==> config.mk <==
export PLATFORM = asap7
export DESIGN_NAME = minmax_stream_sched
export DESIGN_NICKNAME = d
export VERILOG_FILES = /design/src/rtl/minmax_pkg.sv /design/src/rtl/minmax_cmp_stage.sv /design/src/rtl/minmax_stream_sched.sv
export SDC_FILE = /design/constraint.sdc
export NUM_CORES = 1
export LEC_CHECK = 0
export BUFFER_PORTS_ARGS = -buffer_cell BUFx2_ASAP7_75t_R
export CAP_MARGIN = 20
export CELL_PAD_IN_SITES_DETAIL_PLACEMENT = 1
export CELL_PAD_IN_SITES_GLOBAL_PLACEMENT = 1
export CORE_ASPECT_RATIO = 1.1
export CORE_MARGIN = 1
export CORE_UTILIZATION = 49
export CORNER = BC
export CTS_BUF_LIST = BUFx4_ASAP7_75t_R
export DETAILED_ROUTE_END_ITERATION = 6
export PLACE_DENSITY = 0.8
export REMOVE_ABC_BUFFERS = 1
export SETUP_SLACK_MARGIN = 2.0
export SLEW_MARGIN = 30
export SYNTH_ARGS = -nofsm -noshare
export SYNTH_HDL_FRONTEND = slang
export SYNTH_SLANG_ARGS = --single-unit
==> constraint.sdc <==
# times in ps, capacitances in fF
create_clock -name clk -period 210 [get_ports clk]
set_input_delay 21 -clock clk [delete_from_list [all_inputs] [get_ports clk]]
set_output_delay 21 -clock clk [all_outputs]
set_load 2 [all_outputs]
==> src/rtl/minmax_pkg.sv <==
// Shared constants for the min/max selectors: default operand width and
// scheduler state encodings.
package minmax_pkg;

    localparam int unsigned WIDTH_DEF = 5;

    localparam logic [1:0] ST_IDLE = 2'd0;
    localparam logic [1:0] ST_ACC  = 2'd1;
    localparam logic [1:0] ST_DONE = 2'd2;

endpackage

==> src/rtl/minmax_cmp_stage.sv <==
// Single shared comparator: flags whether a candidate replaces the running
// min and/or max. Strict compares keep the earliest occurrence on ties.
module minmax_cmp_stage
    import minmax_pkg::*;
#(
    parameter int unsigned WIDTH = WIDTH_DEF
) (
    input  logic [WIDTH-1:0] candidate,
    input  logic [WIDTH-1:0] cur_min,
    input  logic [WIDTH-1:0] cur_max,
    output logic             take_min,
    output logic             take_max
);

    assign take_min = (candidate < cur_min);
    assign take_max = (candidate > cur_max);

endmodule

==> src/rtl/minmax_stream_sched.sv <==
// Time-multiplexed min/max scheduler: accumulates NUM words over a valid/ready
// stream and presents min, max and first-occurrence positions on its output.
module minmax_stream_sched
    import minmax_pkg::*;
#(
    parameter int unsigned WIDTH = WIDTH_DEF,
    parameter int unsigned NUM   = 4,
    localparam int unsigned IDXW = $clog2(NUM)
) (
    input  logic             clk,
    input  logic             rst_n,
    input  logic [WIDTH-1:0] in_data,
    input  logic             in_valid,
    output logic             in_ready,
    output logic [WIDTH-1:0] out_min,
    output logic [WIDTH-1:0] out_max,
    output logic [IDXW-1:0]  out_min_idx,
    output logic [IDXW-1:0]  out_max_idx,
    output logic             out_valid,
    input  logic             out_ready,
    output logic             busy
);

    // Count must be able to hold NUM itself after the final accept.
    localparam int unsigned CNTW = $clog2(NUM + 1);

    logic [1:0]       r_state;
    logic [CNTW-1:0]  r_count;
    logic [WIDTH-1:0] r_run_min;
    logic [WIDTH-1:0] r_run_max;
    logic [IDXW-1:0]  r_run_min_idx;
    logic [IDXW-1:0]  r_run_max_idx;
    logic [WIDTH-1:0] r_out_min;
    logic [WIDTH-1:0] r_out_max;
    logic [IDXW-1:0]  r_out_min_idx;
    logic [IDXW-1:0]  r_out_max_idx;

    logic             w_accept;
    logic             w_last;
    logic             w_take_min;
    logic             w_take_max;
    logic [IDXW-1:0]  w_pos;
    logic [WIDTH-1:0] w_nxt_min;
    logic [WIDTH-1:0] w_nxt_max;
    logic [IDXW-1:0]  w_nxt_min_idx;
    logic [IDXW-1:0]  w_nxt_max_idx;

    minmax_cmp_stage #(
        .WIDTH (WIDTH)
    ) u_cmp (
        .candidate (in_data),
        .cur_min   (r_run_min),
        .cur_max   (r_run_max),
        .take_min  (w_take_min),
        .take_max  (w_take_max)
    );

    assign in_ready  = (r_state == ST_IDLE) || (r_state == ST_ACC);
    assign busy      = (r_state == ST_ACC);
    assign out_valid = (r_state == ST_DONE);
    assign w_accept  = in_valid && in_ready;
    assign w_last    = (r_count == CNTW'(NUM - 1));
    assign w_pos     = r_count[IDXW-1:0];

    assign w_nxt_min     = w_take_min ? in_data : r_run_min;
    assign w_nxt_max     = w_take_max ? in_data : r_run_max;
    assign w_nxt_min_idx = w_take_min ? w_pos : r_run_min_idx;
    assign w_nxt_max_idx = w_take_max ? w_pos : r_run_max_idx;

    assign out_min     = r_out_min;
    assign out_max     = r_out_max;
    assign out_min_idx = r_out_min_idx;
    assign out_max_idx = r_out_max_idx;

    always_ff @(posedge clk or negedge rst_n) begin
        if (!rst_n) begin
            r_state       <= ST_IDLE;
            r_count       <= '0;
            r_run_min     <= '0;
            r_run_max     <= '0;
            r_run_min_idx <= '0;
            r_run_max_idx <= '0;
            r_out_min     <= '0;
            r_out_max     <= '0;
            r_out_min_idx <= '0;
            r_out_max_idx <= '0;
        end else begin
            case (r_state)
                ST_IDLE: begin
                    if (w_accept) begin
                        r_run_min     <= in_data;
                        r_run_max     <= in_data;
                        r_run_min_idx <= '0;
                        r_run_max_idx <= '0;
                        r_count       <= CNTW'(1);
                        r_state       <= ST_ACC;
                    end
                end
                ST_ACC: begin
                    if (w_accept) begin
                        r_run_min     <= w_nxt_min;
                        r_run_max     <= w_nxt_max;
                        r_run_min_idx <= w_nxt_min_idx;
                        r_run_max_idx <= w_nxt_max_idx;
                        r_count       <= r_count + CNTW'(1);
                        // Result registers load only here so outputs stay
                        // stable while the next group accumulates.
                        if (w_last) begin
                            r_out_min     <= w_nxt_min;
                            r_out_max     <= w_nxt_max;
                            r_out_min_idx <= w_nxt_min_idx;
                            r_out_max_idx <= w_nxt_max_idx;
                            r_state       <= ST_DONE;
                        end
                    end
                end
                ST_DONE: begin
                    if (out_ready) begin
                        r_count <= '0;
                        r_state <= ST_IDLE;
                    end
                end
                default: begin
                    r_count <= '0;
                    r_state <= ST_IDLE;
                end
            endcase
        end
    end

endmodule

# Yosys cells after proc, flatten, opt, wreduce, memory -nomap -nowiden
# Cells that the tools add are included.
op_classes:
  mux: 23
  addsub: 1
  n_reduce_logical: 8
  order_cmp: 2
  n_eq_ne: 7
op_table:
  columns: ["op", "count"]
  rows:
  - ["$mux 5", 5]
  - ["$pmux 5 s2", 2]
  - ["$mux 2", 9]
  - ["$mux 3", 3]
  - ["$pmux 3 s3", 1]
  - ["$reduce_and 3->1", 3]
  - ["$pmux 2 s2", 2]
  - ["$ne 2x1->1 const B", 3]
  - ["$pmux 2 s3", 1]
  - ["$gt 5x5->1", 1]
  - ["$lt 5x5->1", 1]
  - ["$reduce_and 4->1", 1]
  - ["$add 3x1->3 const B", 1]
  - ["$eq 3x2->1 const B", 1]
  - ["$eq 2x1->1 const B", 1]
  - ["$eq 2x2->1 const B", 1]
  - ["$logic_not 2->1", 1]
  - ["$ne 2x2->1 const B", 1]
  - ["$reduce_bool 2->1", 1]
  - ["$logic_and 1x1->1", 1]
  - ["$logic_or 1x1->1", 1]
word_totals:
  register_bits: 33
  out_inout_bits: 17
  word_cells: 51
  in_bits: 9

# Logic depth before layout (Yosys ltp)
# Gate-level depths: netlist of run 1.
logic_depth:
  ltp_word: 5
  depth_mapped: 6
  ltp_nobuf: 4

# Modules after synthesis
# Synthesis of run 1 repeated with hierarchy kept, for this count alone.
hier_totals:
  hier_cells: 206
  hier_area_um2: 27.454
by_module_without_submodules:
  columns: ["mod", "instances", "area_each_um2", "cells_per_inst"]
  rows:
  - ["minmax_stream_sched", 1, 25.253, 183]
  - ["minmax_cmp_stage", 1, 2.202, 23]

# Worst setup path after synthesis of run 1
# Ideal clock, no wire load.
synth_timing:
  path_kind: "reg2reg"
  start: "reg r_state[1]"
  end: "reg r_out_min[2], in the netlist out_min[2]"
  path_stages_with_launch: 6
  t_arrival_ps: 166.2
  t_required_ps: 194.6
  period_less_slack_ps: 181.5
  setup_ps: 15.4
  path_slack_ps: 28.5
  cell_sequence: "DFFASRHQNx1 > NAND2x2 > OR5x1 > BUFx6f > BUFx4f > AOI221x1"
synth_via:
  elab_chain_cells: 4
  elab_cells_between_ends: 5
synth_rtl:
  columns: ["item", "line", "source"]
  rows:
  - ["from (decl)", "minmax_stream_sched.sv:27", "logic [1:0] r_state;"]
  - ["from (signal assigned)", "minmax_stream_sched.sv:77", "r_state <= ST_IDLE;"]
  - ["from (signal assigned)", "minmax_stream_sched.sv:96", "r_state <= ST_ACC;"]
  - ["from (signal assigned)", "minmax_stream_sched.sv:113", "r_state <= ST_DONE;"]
  - ["$eq 2x1->1 / $logic_not 2->1 (equally long branches)", "minmax_stream_sched.sv:58, minmax_stream_sched.sv:88", null]
  - ["$logic_or 1x1->1", "minmax_stream_sched.sv:58", "assign in_ready = (r_state == ST_IDLE) || (r_state == ST_ACC);"]
  - ["$logic_and 1x1->1", "minmax_stream_sched.sv:61", "assign w_accept = in_valid && in_ready;"]
  - ["$reduce_and 3->1 (no line) *", null, null]
  - ["to (signal assigned)", "minmax_stream_sched.sv:109", "r_out_min <= w_nxt_min;"]
  - ["to (decl)", "minmax_stream_sched.sv:33", "logic [WIDTH-1:0] r_out_min;"]
# Mark *: on every way between the ends. The rest lies on a longest branch, timed or not.
# A chain may end at the register's enable or synchronous reset.

# Worst setup path in the final report of run 1
layout_timing:
  start: "reg r_state[1]"
  end: "reg r_out_max[3], in the netlist out_max[3]"
layout_via:
  elab_chain_cells: 4
  elab_cells_between_ends: 5
layout_rtl:
  columns: ["item", "line", "source"]
  rows:
  - ["$eq 2x1->1 / $logic_not 2->1 (equally long branches)", "minmax_stream_sched.sv:58, minmax_stream_sched.sv:88", null]
  - ["$logic_or 1x1->1", "minmax_stream_sched.sv:58", null]
  - ["$logic_and 1x1->1", "minmax_stream_sched.sv:61", null]
  - ["$reduce_and 3->1 (no line) *", null, null]
  - ["to (signal assigned)", "minmax_stream_sched.sv:110", "r_out_max <= w_nxt_max;"]
  - ["to (decl)", "minmax_stream_sched.sv:34", "logic [WIDTH-1:0] r_out_max;"]
# Marks and branches as above.

==> results of run 1 <==
placed cells by master, fill, tap and decap left out, types with 2 or more instances in the layout:
cell	n
AO21x1	4
DFFASRHQNx1	33
OAI22x1	6
OR3x1	5
INVx1	29
BUFx2	27
BUFx3	4
AOI221x1	6
AND4x1	7
NAND2x2	2
INVx2	3
OA22x2	3
AOI21x1	8
NAND2x1	4
AO211x2	8
NOR2x1	5
AND4x2	7
TIEHIx1	33
AOI22x1	2
OA21x2	12
AND2x2	6
OAI21x1	3
OA31x2	2
AOI211x1	2
BUFx4	5
worst max path at each step:
stage	from	depth (start not counted)	slack [ps]	to
2_1_floorplan	r_state[1]$_DFFE_PN0P_	4	-20	out_max[2]$_DFFE_PN0P_
3_3_place_gp	r_state[1]$_DFFE_PN0P_	5	28	out_max[2]$_DFFE_PN0P_
3_5_place_dp	r_state[1]$_DFFE_PN0P_	5	24	out_max[3]$_DFFE_PN0P_
4_1_cts	r_state[1]$_DFFE_PN0P_	5	21	out_max[3]$_DFFE_PN0P_
5_1_grt	r_state[1]$_DFFE_PN0P_	5	13	out_max[3]$_DFFE_PN0P_
6_report	r_state[1]$_DFFE_PN0P_	5	20	out_max[3]$_DFFE_PN0P_
synthesized netlist by cell type:
cell         count
AND2x2           6
AND2x4           1
AND3x1           1
AND4x1           7
AND4x2           7
AO211x2          8
AO21x1           4
AO221x1          1
AO22x1           1
AO22x2           1
AO32x1           1
AOI211x1         2
AOI21x1          8
AOI221x1         6
AOI22x1          2
BUFx3            2
BUFx4f           3
BUFx6f           6
DFFASRHQNx1     33
INVx1           29
INVx6            1
NAND2x1          4
NAND2x2          2
NOR2x1           5
OA211x2          1
OA21x2          12
OA22x2           3
OA31x2           2
OAI21x1          3
OAI22x1          6
OR3x1            5
OR3x4            1
OR4x1            1
OR5x1            1
TIEHIx1          1
sequential cells by signal, summed over array words and instances (netlist names):
signal         cells
r_run_min          5
r_run_max          5
out_max_idx        2
out_min            5
out_max            5
r_count            3
r_run_max_idx      2
out_min_idx        2
r_state            2
r_run_min_idx      2
stage by stage:
step	cell area [um^2]	setup TNS, ps	worst slack, ps	std cells	utilization [%]
2_1_floorplan	28.49	-176.6	-20.05	198	-
3_3_place_gp	32.35	0	27.63	285	57.10
3_5_place_dp	32.35	0	24.10	285	57.10
4_1_cts	33.18	0	21.40	295	58.57
5_1_grt	33.18	0	13.41	295	58.57
6_report	33.18	0	20.15	295	58.57
per-layer routing:
layer / track usage (%) / routed length [um] / share of wire [%]
M2: 16.51 / 201 / 36
M3: 16.72 / 297 / 54
M4: 2.457 / 42 / 7.6
M5: 2.178 / 13 / 2.3
M6: 0 / 0 / 0
M7: 0 / 0 / 0
power by group through the flow:
stage	sequential [uW]	clock (uW)	combinational, uW
CTS	511	146	583
finish	511	144	580
floorplan	503	0	457
detailed placement	518	0	580
global placement	515	0	569
global route	519	151	610
final cells by class:
| class | count | area, um^2 |
|---|---|---|
| fill | 389 | 23.47 |
| sequential | 33 | 12.51 |
| tap | 58 | 1.691 |
| inverter | 30 | 1.385 |
| multi-input combinational | 102 | 13.15 |
| tie | 33 | 1.443 |
| timing repair buffer | 31 | 2.318 |
| clock inverter | 3 | 0.1750 |
| clock buffer | 5 | 0.5103 |
worst max-delay path, cell delays in order, from the launching register on:
cell	delay [ps]
DFFASRHQNx1	65
NAND2x2	9
OR5x1	37
BUFx3	27
AND2x2	22
AOI211x1	10
cells by family after synthesis:
group,Yosys count,synth area share (%)
other cells,1,0.1535
flops,33,43.91
simple gates,41,14.59
compound gates,61,31.58
buf+inv,41,9.775
what timing repair did:
item	CTS	global route
hold buffers	2	0
gates resized for setup	0	0
endpoints found under the hold margin	13	0
==> flow_metrics.env, run 1 <==
export IMPL_status="complete, no violations"
export IMPL_hold_ws_ps=1.962
export IMPL_crit_required_ps=237
export IMPL_overflow=0
export IMPL_reg2reg_depth=5
export IMPL_drv_cap=0
export IMPL_post_route_period_util_pct=90.40
export IMPL_hold_start="in_data[4]"
export IMPL_peakVddDrop_v=0.006046
export IMPL_die_h_um=9.997
export IMPL_dieArea_um2=92.67
export IMPL_path_max_fanout=16
export IMPL_cts_root_buffer="BUFx4"
export IMPL_pwr_share_seq_pct=41.4
export IMPL_ys_types=35
export IMPL_path_clk_slew_ps=16
export IMPL_clock_latency_ps=40
export IMPL_start_util_pct=50.28
export IMPL_p_per_area_nw_per_um2=37200
export IMPL_synth_top_cell_area_share_pct=43.91
export IMPL_place_congestion=0.5476
export IMPL_ant_nets=0
export IMPL_min_period_ps=189.8
export IMPL_synth_seq_area_share_pct=43.91
export IMPL_rrSetupSlack_ps=20
export IMPL_numCtsBuffers=5
export IMPL_rr_startpoint="r_state[1]$_DFFE_PN0P_"
export IMPL_p_total_uw=1235
export IMPL_dpl_hpwl_um=413.6
export IMPL_diodes=0
export IMPL_setup_viol_count_final=0
export IMPL_reg2reg_to="out_max[3]$_DFFE_PN0P_"
export IMPL_crit_path_end_kind="register"
export IMPL_fp_row_count=29
export IMPL_vias=1918
export IMPL_drc=0
export IMPL_fmax_mhz=5267
export IMPL_worstMarginPinSlew_ps=110.2
export IMPL_synthCells=177
export IMPL_power_switching_uw=511.3
export IMPL_wl_um=554
export IMPL_routed_via_density=6.502
export IMPL_clock_sinks=33
export IMPL_arrival_ps=216
export IMPL_rsz0062_at_grt="false"
export IMPL_p_sw_share_pct=41.42
export IMPL_yosys_warnings=1
export IMPL_syn2layout_area_growth_pct=16.48
export IMPL_crit_type="reg2reg"
export IMPL_intPower_uw=723.2
export IMPL_io_pins=26
export IMPL_track_usage_pct=7.825
export IMPL_p_comb_share_pct=47.0
export IMPL_portBuffers=25
export IMPL_hold_path_class="in2reg"
export IMPL_grt_pass1_vias=1940
export IMPL_hold_violations=0
export IMPL_hold_depth=2
export IMPL_drive_above_1_share_pct=35.44
export IMPL_worst_setup_path_start_kind="register"
export IMPL_wl_per_cell_um=1.878
export IMPL_min_to="r_run_max[4]$_DFFE_PN0P_"
export IMPL_grt_max_degree=34
export IMPL_grt_pass1_wl_um=933
export IMPL_maxSlewHeadroom_pct=65.58
export IMPL_core_area_um2=56.66
export IMPL_cts_tree="done"
export IMPL_drtIter0Drc=27
export IMPL_clockBufferDepth=2
export IMPL_synth_top_area_cell="DFFASRHQNx1"
export IMPL_power_leakage_uw=0.01465
export IMPL_synth_avg_cell_area_um2=0.1610
export IMPL_yosys_top_cells_area="DFFASRHQNx1 44%, AO211x2 6.6%, INVx1 4.5%"
export IMPL_nNetsFinal=245
export IMPL_firstDrtPassIters=2
export IMPL_clkPwrFrac_pct=11.6
export IMPL_drv_slew=0
export IMPL_clock_skew_ps=2.378
export IMPL_h_tree_depth=2
export IMPL_cts_setup_buffers=0
export IMPL_die_x_um=9.270
export IMPL_synth_seq_cells=33
export IMPL_syn_area_um2=28.49
Note: power is estimated with default switching activity, not from simulation.
==> run 2: changes to the inputs <==
PLACE_DENSITY = not set   (was 0.8)
PLACE_DENSITY_LB_ADDON = 0.1   (was not set)
==> run 2 against run 1 <==
Sequential cell count stayed put. Clock skew shrank 0.38 ps. Core utilization is 0.33 points lower. Critical path depth unchanged. Die area unchanged. Non-clock buffer count shrank 1. Clock power fell by 8%. First-iteration DRC count is 59% higher. Critical path type unchanged. Highest routed layer unchanged.
==> flow_metrics.env, run 2 (synthesis results as in run 1) <==
export IMPL_status="complete, no violations"
export IMPL_track_usage_pct=7.871
export IMPL_die_x_um=9.270
export IMPL_clock_latency_ps=40
export IMPL_power_switching_uw=503.2
export IMPL_ant_nets=0
export IMPL_final_core_util_pct=58.23
export IMPL_setup_ws_ps=23.14
export IMPL_grt_max_degree=34
export IMPL_slowest_delay_ps=65
export IMPL_vias=1877
export IMPL_cts_root_buffer="BUFx4"
export IMPL_numCtsBuffers=5
export IMPL_clock_sinks=33
export IMPL_multi_input_area_um2=13.15
export IMPL_drive_above_1_share_pct=34.62
export IMPL_final_cell_mix="33 x DFFASRHQNx1, 33 x TIEHIx1, 29 x INVx1"
export IMPL_cpLargestDelayFamily="simple AND/OR/NAND/NOR gates"
export IMPL_crit_buf_inv=1
export IMPL_drv_cap=0
export IMPL_p_per_area_nw_per_um2=37080
export IMPL_io_pins=26
export IMPL_grt_pass1_wl_um=929
export IMPL_core_area_um2=56.66
export IMPL_crit_chain="NAND2x2 > OR5x1 > BUFx3 > AND2x2 > AOI211x1"
export IMPL_firstDrtPassIters=3
export IMPL_peakVddDrop_v=0.006190
export IMPL_p_total_uw=1223
export IMPL_fmax_mhz=5352
export IMPL_pwr_share_seq_pct=42.0
export IMPL_crit_type="reg2reg"
export IMPL_fp_row_count=29
export IMPL_min_period_ps=186.9
export IMPL_worst_setup_path_start_kind="register"
export IMPL_pre_cts_ws_ps=26.21
export IMPL_dpl_hpwl_um=420.6
export IMPL_clockBufferDepth=2
export IMPL_setup_viol_count_final=0
export IMPL_cts_tree="done"
export IMPL_maxSlewHeadroom_pct=65.87
export IMPL_nNetsFinal=244
export IMPL_clkPwrFrac_pct=10.9
export IMPL_clock_skew_ps=1.998
export IMPL_drt_m2_wl_um=215
export IMPL_drc=0
export IMPL_start_util_pct=50.28
export IMPL_fillCellCount=395
export IMPL_cpMaxStageDelayCell="DFFASRHQNx1"
export IMPL_crit_path_end_kind="register"
export IMPL_worstMarginPinSlew_ps=109.2
export IMPL_die_h_um=9.997
export IMPL_dieArea_um2=92.67
export IMPL_path_clk_slew_ps=14
export IMPL_wl_per_cell_um=1.897
export IMPL_intPower_uw=720.2
export IMPL_grt_pass1_vias=1843
export IMPL_arrival_ps=213
export IMPL_p_comb_share_pct=47.2
export IMPL_routed_via_density=6.428
export IMPL_crit_required_ps=236
export IMPL_drtIter0Drc=43
export IMPL_place_congestion=0.5605
export IMPL_drv_slew=0
export IMPL_seq_area_um2=12.51
export IMPL_m3WireLength_um=291
export IMPL_ctsResizeCount=0
export IMPL_ctsHoldBuffers=1
export IMPL_hold_path_class="in2reg"
export IMPL_path_max_fanout=14
export IMPL_overflow=0
export IMPL_cts_setup_buffers=0
export IMPL_h_tree_depth=2
export IMPL_post_route_period_util_pct=88.98
export IMPL_rsz0062_at_grt="false"
export IMPL_syn2layout_area_growth_pct=15.81
export IMPL_power_leakage_uw=0.01454
export IMPL_wl_m4_um=36
export IMPL_diodes=0
export IMPL_hold_violations=0
export IMPL_wl_um=554
export IMPL_portBuffers=25
export IMPL_p_sw_share_pct=41.13
## run 2: changes by cell type in the layout (fill, tap and decap cells not counted), sizes merged
cell | previous run | this run
INV | 33 | 31
BUF | 36 | 35
## run 2: worst paths after layout
| check | startpoint | end | slack [ps] | cells after the start |
|---|---|---|---|---|
| worst max-delay path | r_state[1]$_DFFE_PN0P_ | out_max[3]$_DFFE_PN0P_ | 23 | 5 |
| worst min-delay path | out_ready | r_state[1]$_DFFE_PN0P_ | 0.6 | 3 |
| worst max register to register | r_state[1]$_DFFE_PN0P_ | out_max[3]$_DFFE_PN0P_ | 23 | 5 |
| worst min register to register | out_min[4]$_DFFE_PN0P_ | out_min[4]$_DFFE_PN0P_ | 39 | 1 |
| max in group asynchronous | rst_n | r_count[0]$_DFFE_PN0P_ | 177 | 2 |
| min in group asynchronous | rst_n | r_run_min[1]$_DFFE_PN0P_ | 8 | 2 |
## run 2: power groups by stage
stage	Sequential [uW]	Combinational, uW	Clock, uW
floorplan	503	457	0
global placement	517	568	0
detailed placement	520	578	0
CTS	514	579	136
global route	522	606	142
finish	513	577	133
## run 2: final cells by class
type                            instances  area share (%)
Clock buffer                            5           1.547
Clock inverter                          1          0.1768
Inverter                               30           4.198
Multi-Input combinational cell        102           39.86
Sequential cell                        33           37.91
Tap cell                               58           5.126
Tie cell                               33           4.375
Timing Repair Buffer                   30           6.805
## run 2: per-stage QoR
stage | hold WS (ps) | cell area (um^2) | instances | setup TNS, ps
floorplan | 4.097 | 28.49 | 198 | -176.6
global placement | 37.95 | 32.35 | 285 | 0
detailed placement | 38.48 | 32.35 | 285 | 0
CTS | 0.3076 | 32.99 | 292 | 0
global route | 0.6622 | 32.99 | 292 | 0
finish | 0.6499 | 32.99 | 292 | 0
## run 2: metal layers
layer,vias up,global-route usage [%],part of all wire (%)
M1,712,-,-
M2,1069,17.05,39
M3,83,16.55,53
M4,13,2.720,6.5
M5,0,1.761,1.8
M6,0,0,0
M7,-,0,0
## run 2: worst reg2reg max path, delay by kind of cell (launching register included)
family	cells	stage delay, ps
and+or+nand+nor	3	71
DFF	1	65
buffers and inverters	1	27
AOI/OAI and AO/OA	1	10
==> run 3: changes to the inputs <==
ABC_AREA = 1   (was not set)
CELL_PAD_IN_SITES_DETAIL_PLACEMENT = not set   (was 1)
CELL_PAD_IN_SITES_GLOBAL_PLACEMENT = not set   (was 1)
CORE_UTILIZATION = 55   (was 49)
PLACE_DENSITY = 0.77   (was not set)
PLACE_DENSITY_LB_ADDON = not set   (was 0.1)
==> run 3 against run 2 <==
Power rose by 21%. Sequential power fell by 2%. Largest cell class unchanged. Critical endpoint is now r_run_max[0]$_DFFE_PN0P_. Clock skew rose by 0.44 ps. Routed wire length rose by 0.90%. Setup slack got worse by 7.5 ps. Hold slack improved by 1.4 ps. Cell area rose by 11%. Sequential share of layout area fell by 3.6 points. Cell count rose by 18%. Non-clock buffer count rose by 5. Combinational power rose by 45%.
==> flow_metrics.env, run 3 <==
export IMPL_crit_type="reg2reg"
export IMPL_fp_row_count=28
export IMPL_finalNonFillerCells=346
export IMPL_cts_root_buffer="BUFx4"
export IMPL_synth_avg_cell_area_um2=0.1381
export IMPL_slowest_delay_ps=58
export IMPL_clock_sinks=33
export IMPL_drv_slew=0
export IMPL_synthCells=224
export IMPL_yosys_warnings=1
export IMPL_setup_viol_count_final=0
export IMPL_min_period_ps=194.3
export IMPL_p_per_area_nw_per_um2=40750
export IMPL_pre_cts_ws_ps=21.88
export IMPL_crit_required_ps=237
export IMPL_ctsHoldBuffers=3
export IMPL_drtIter0Drc=28
export IMPL_cp_num_cells=7
export IMPL_cts_tree="done"
export IMPL_synth_seq_cells=33
export IMPL_top_usage_layer="M2"
export IMPL_portBuffers=25
export IMPL_ant_nets=0
export IMPL_cpLargestDelayFamily="compound AO/OA/AOI/OAI gates"
export IMPL_final_cell_mix="36 x INVx1, 33 x DFFASRHQNx1, 33 x TIEHIx1"
export IMPL_dp_cells=335
export IMPL_dpl_hpwl_um=401
export IMPL_die_x_um=9.149
export IMPL_path_clk_slew_ps=16
export IMPL_rsz0062_at_grt="false"
export IMPL_clockBufferDepth=2
export IMPL_track_usage_pct=8.151
export IMPL_grt_use_m4_pct=2.163
export IMPL_grt_max_degree=34
export IMPL_start_util_pct=57.82
export IMPL_grt_m2_usage_pct=18.89
export IMPL_min_to="r_run_min[3]$_DFFE_PN0P_"
export IMPL_h_tree_depth=2
export IMPL_hold_path_class="in2reg"
export IMPL_worst_setup_path_start_kind="register"
export IMPL_placed_cell_area_um2=35.56
export IMPL_reg2reg_depth=7
export IMPL_hold_violations=0
export IMPL_drive_above_1_share_pct=25.52
export IMPL_setup_ws_ps=15.66
export IMPL_place_congestion=0.5353
export IMPL_crit_path_end_kind="register"
export IMPL_nNetsFinal=298
export IMPL_layout_commonest_cell="INVx1"
export IMPL_rr_startpoint="r_run_max[3]$_DFFE_PN0P_"
export IMPL_synth_most_common_cell="INVx1"
export IMPL_critical_path_top_cell_by_count="NAND2x1"
export IMPL_ys_types=22
export IMPL_worstMarginPinSlew_ps=113.1
export IMPL_p_total_uw=1486
export IMPL_grt_pass1_wl_um=947
export IMPL_synth_ff_type="DFFASRHQNx1"
export IMPL_cpMaxStageDelayCell="DFFASRHQNx1"
export IMPL_status="complete, no violations"
export IMPL_cts_setup_buffers=0
export IMPL_arrival_ps=221
export IMPL_crit_chain="NAND2x1 > NAND2x1 > AOI21x1 > INVx5 > OAI21x1 > NAND2x1 > OAI21x1"
export IMPL_rrSetupSlack_ps=16
export IMPL_diodes=0
export IMPL_io_pins=26
export IMPL_core_area_um2=53.48
export IMPL_synth_common_cells="36 x INVx1, 33 x DFFASRHQNx1, 29 x NAND2x1"
export IMPL_vias=2142
export IMPL_postLayoutCellArea_um2=36.46
export IMPL_routed_via_density=6.191
export IMPL_yosys_top_cells_area="DFFASRHQNx1 40%, OAI21x1 10%, NAND2x1 8.2%"
export IMPL_ys_async_sr_fraction_pct=100.0
export IMPL_drv_cap=0
export IMPL_numCtsBuffers=5
export IMPL_firstDrtPassIters=3
export IMPL_maxSlewHeadroom_pct=64.64
export IMPL_clock_skew_ps=2.438
export IMPL_synth_seq_area_share_pct=40.45
export IMPL_die_h_um=9.864
export IMPL_syn2layout_area_growth_pct=17.92
export IMPL_crit_buf_inv=1
export IMPL_final_setup_tns_ps=0
export IMPL_wl_um=559
export IMPL_hold_start="in_data[3]"
export IMPL_power_leakage_uw=0.01753
export IMPL_clock_latency_ps=41
export IMPL_hold_depth=3
export IMPL_path_max_fanout=7
export IMPL_grt_pass1_vias=2016
export IMPL_synth_top_cell_area_share_pct=40.45
export IMPL_m3_usage_pct=16.01
export IMPL_post_route_period_util_pct=92.54
export IMPL_ctsResizeCount=0
export IMPL_wl_per_cell_um=1.616
export IMPL_synth_top_area_cell="DFFASRHQNx1"
export IMPL_fmax_mhz=5146
export IMPL_drc=0
export IMPL_peakVddDrop_v=0.006103
export IMPL_syn_area_um2=30.92
export IMPL_reg2reg_to="r_run_max[0]$_DFFE_PN0P_"
export IMPL_dieArea_um2=90.25
export IMPL_overflow=0
-- run 3: worst min-delay path, stage by stage --
cell and delay (ps):
BUFx2 19, AOI22x1 10, OAI21x1 6
-- run 3: layout make-up --
type | instances | area, um^2
repair buffers | 35 | 2.654
clock inverters | 3 | 0.1750
flip-flops and latches | 33 | 12.51
clock buffers | 5 | 0.5103
well taps | 56 | 1.633
multi-input cells | 144 | 15.86
tie cells | 33 | 1.443
fillers | 302 | 17.01
inverters | 37 | 1.677
-- run 3: worst max path at each step --
stage                             startpoint                      endpoint  slack [ps]
floorplan             r_state[0]$_DFFE_PN0P_        out_min[4]$_DFFE_PN0P_         -21
global placement    r_run_max[3]$_DFFE_PN0P_  r_run_max_idx[0]$_DFFE_PN0P_          24
detailed placement  r_run_max[3]$_DFFE_PN0P_      r_run_max[2]$_DFFE_PN0P_          22
CTS                 r_run_max[3]$_DFFE_PN0P_  r_run_max_idx[0]$_DFFE_PN0P_          19
global route        r_run_max[3]$_DFFE_PN0P_      r_run_max[0]$_DFFE_PN0P_          11
finish              r_run_max[3]$_DFFE_PN0P_      r_run_max[0]$_DFFE_PN0P_          16
-- run 3: through the flow --
| step | util, % | hold WS (ps) |
|---|---|---|
| after detailed placement | 66.49 | 37.54 |
| after floorplan | - | 4.097 |
| final | 68.18 | 2.024 |
| after CTS | 68.18 | 2.179 |
| after global routing | 68.18 | 3.572 |
| after global placement | 66.49 | 37.18 |
-- run 3: power by group --
group / internal [uW] / switching, uW
logic: 342 / 497
clock network: 61.6 / 84.0
registers: 393 / 109
-- run 3: kinds of logic (layout without fill, tap and decap cells) --
family,after synthesis,after routing,share of synthesized area [%]
AOI/OAI and AO/OA,63,63,24.33
buffers and inverters,46,80,8.109
DFF,33,33,40.45
other,1,33,0.1414
and+or+nand+nor,81,81,26.97
-- run 3: per-layer routing --
layer	wire length, um	part of all wire [%]	vias up
M3	278	50	130
M2	205	37	1169
M7	0	0	-
M1	-	-	815
M4	57	10	28
M6	0	0	0
M5	18	3.2	0
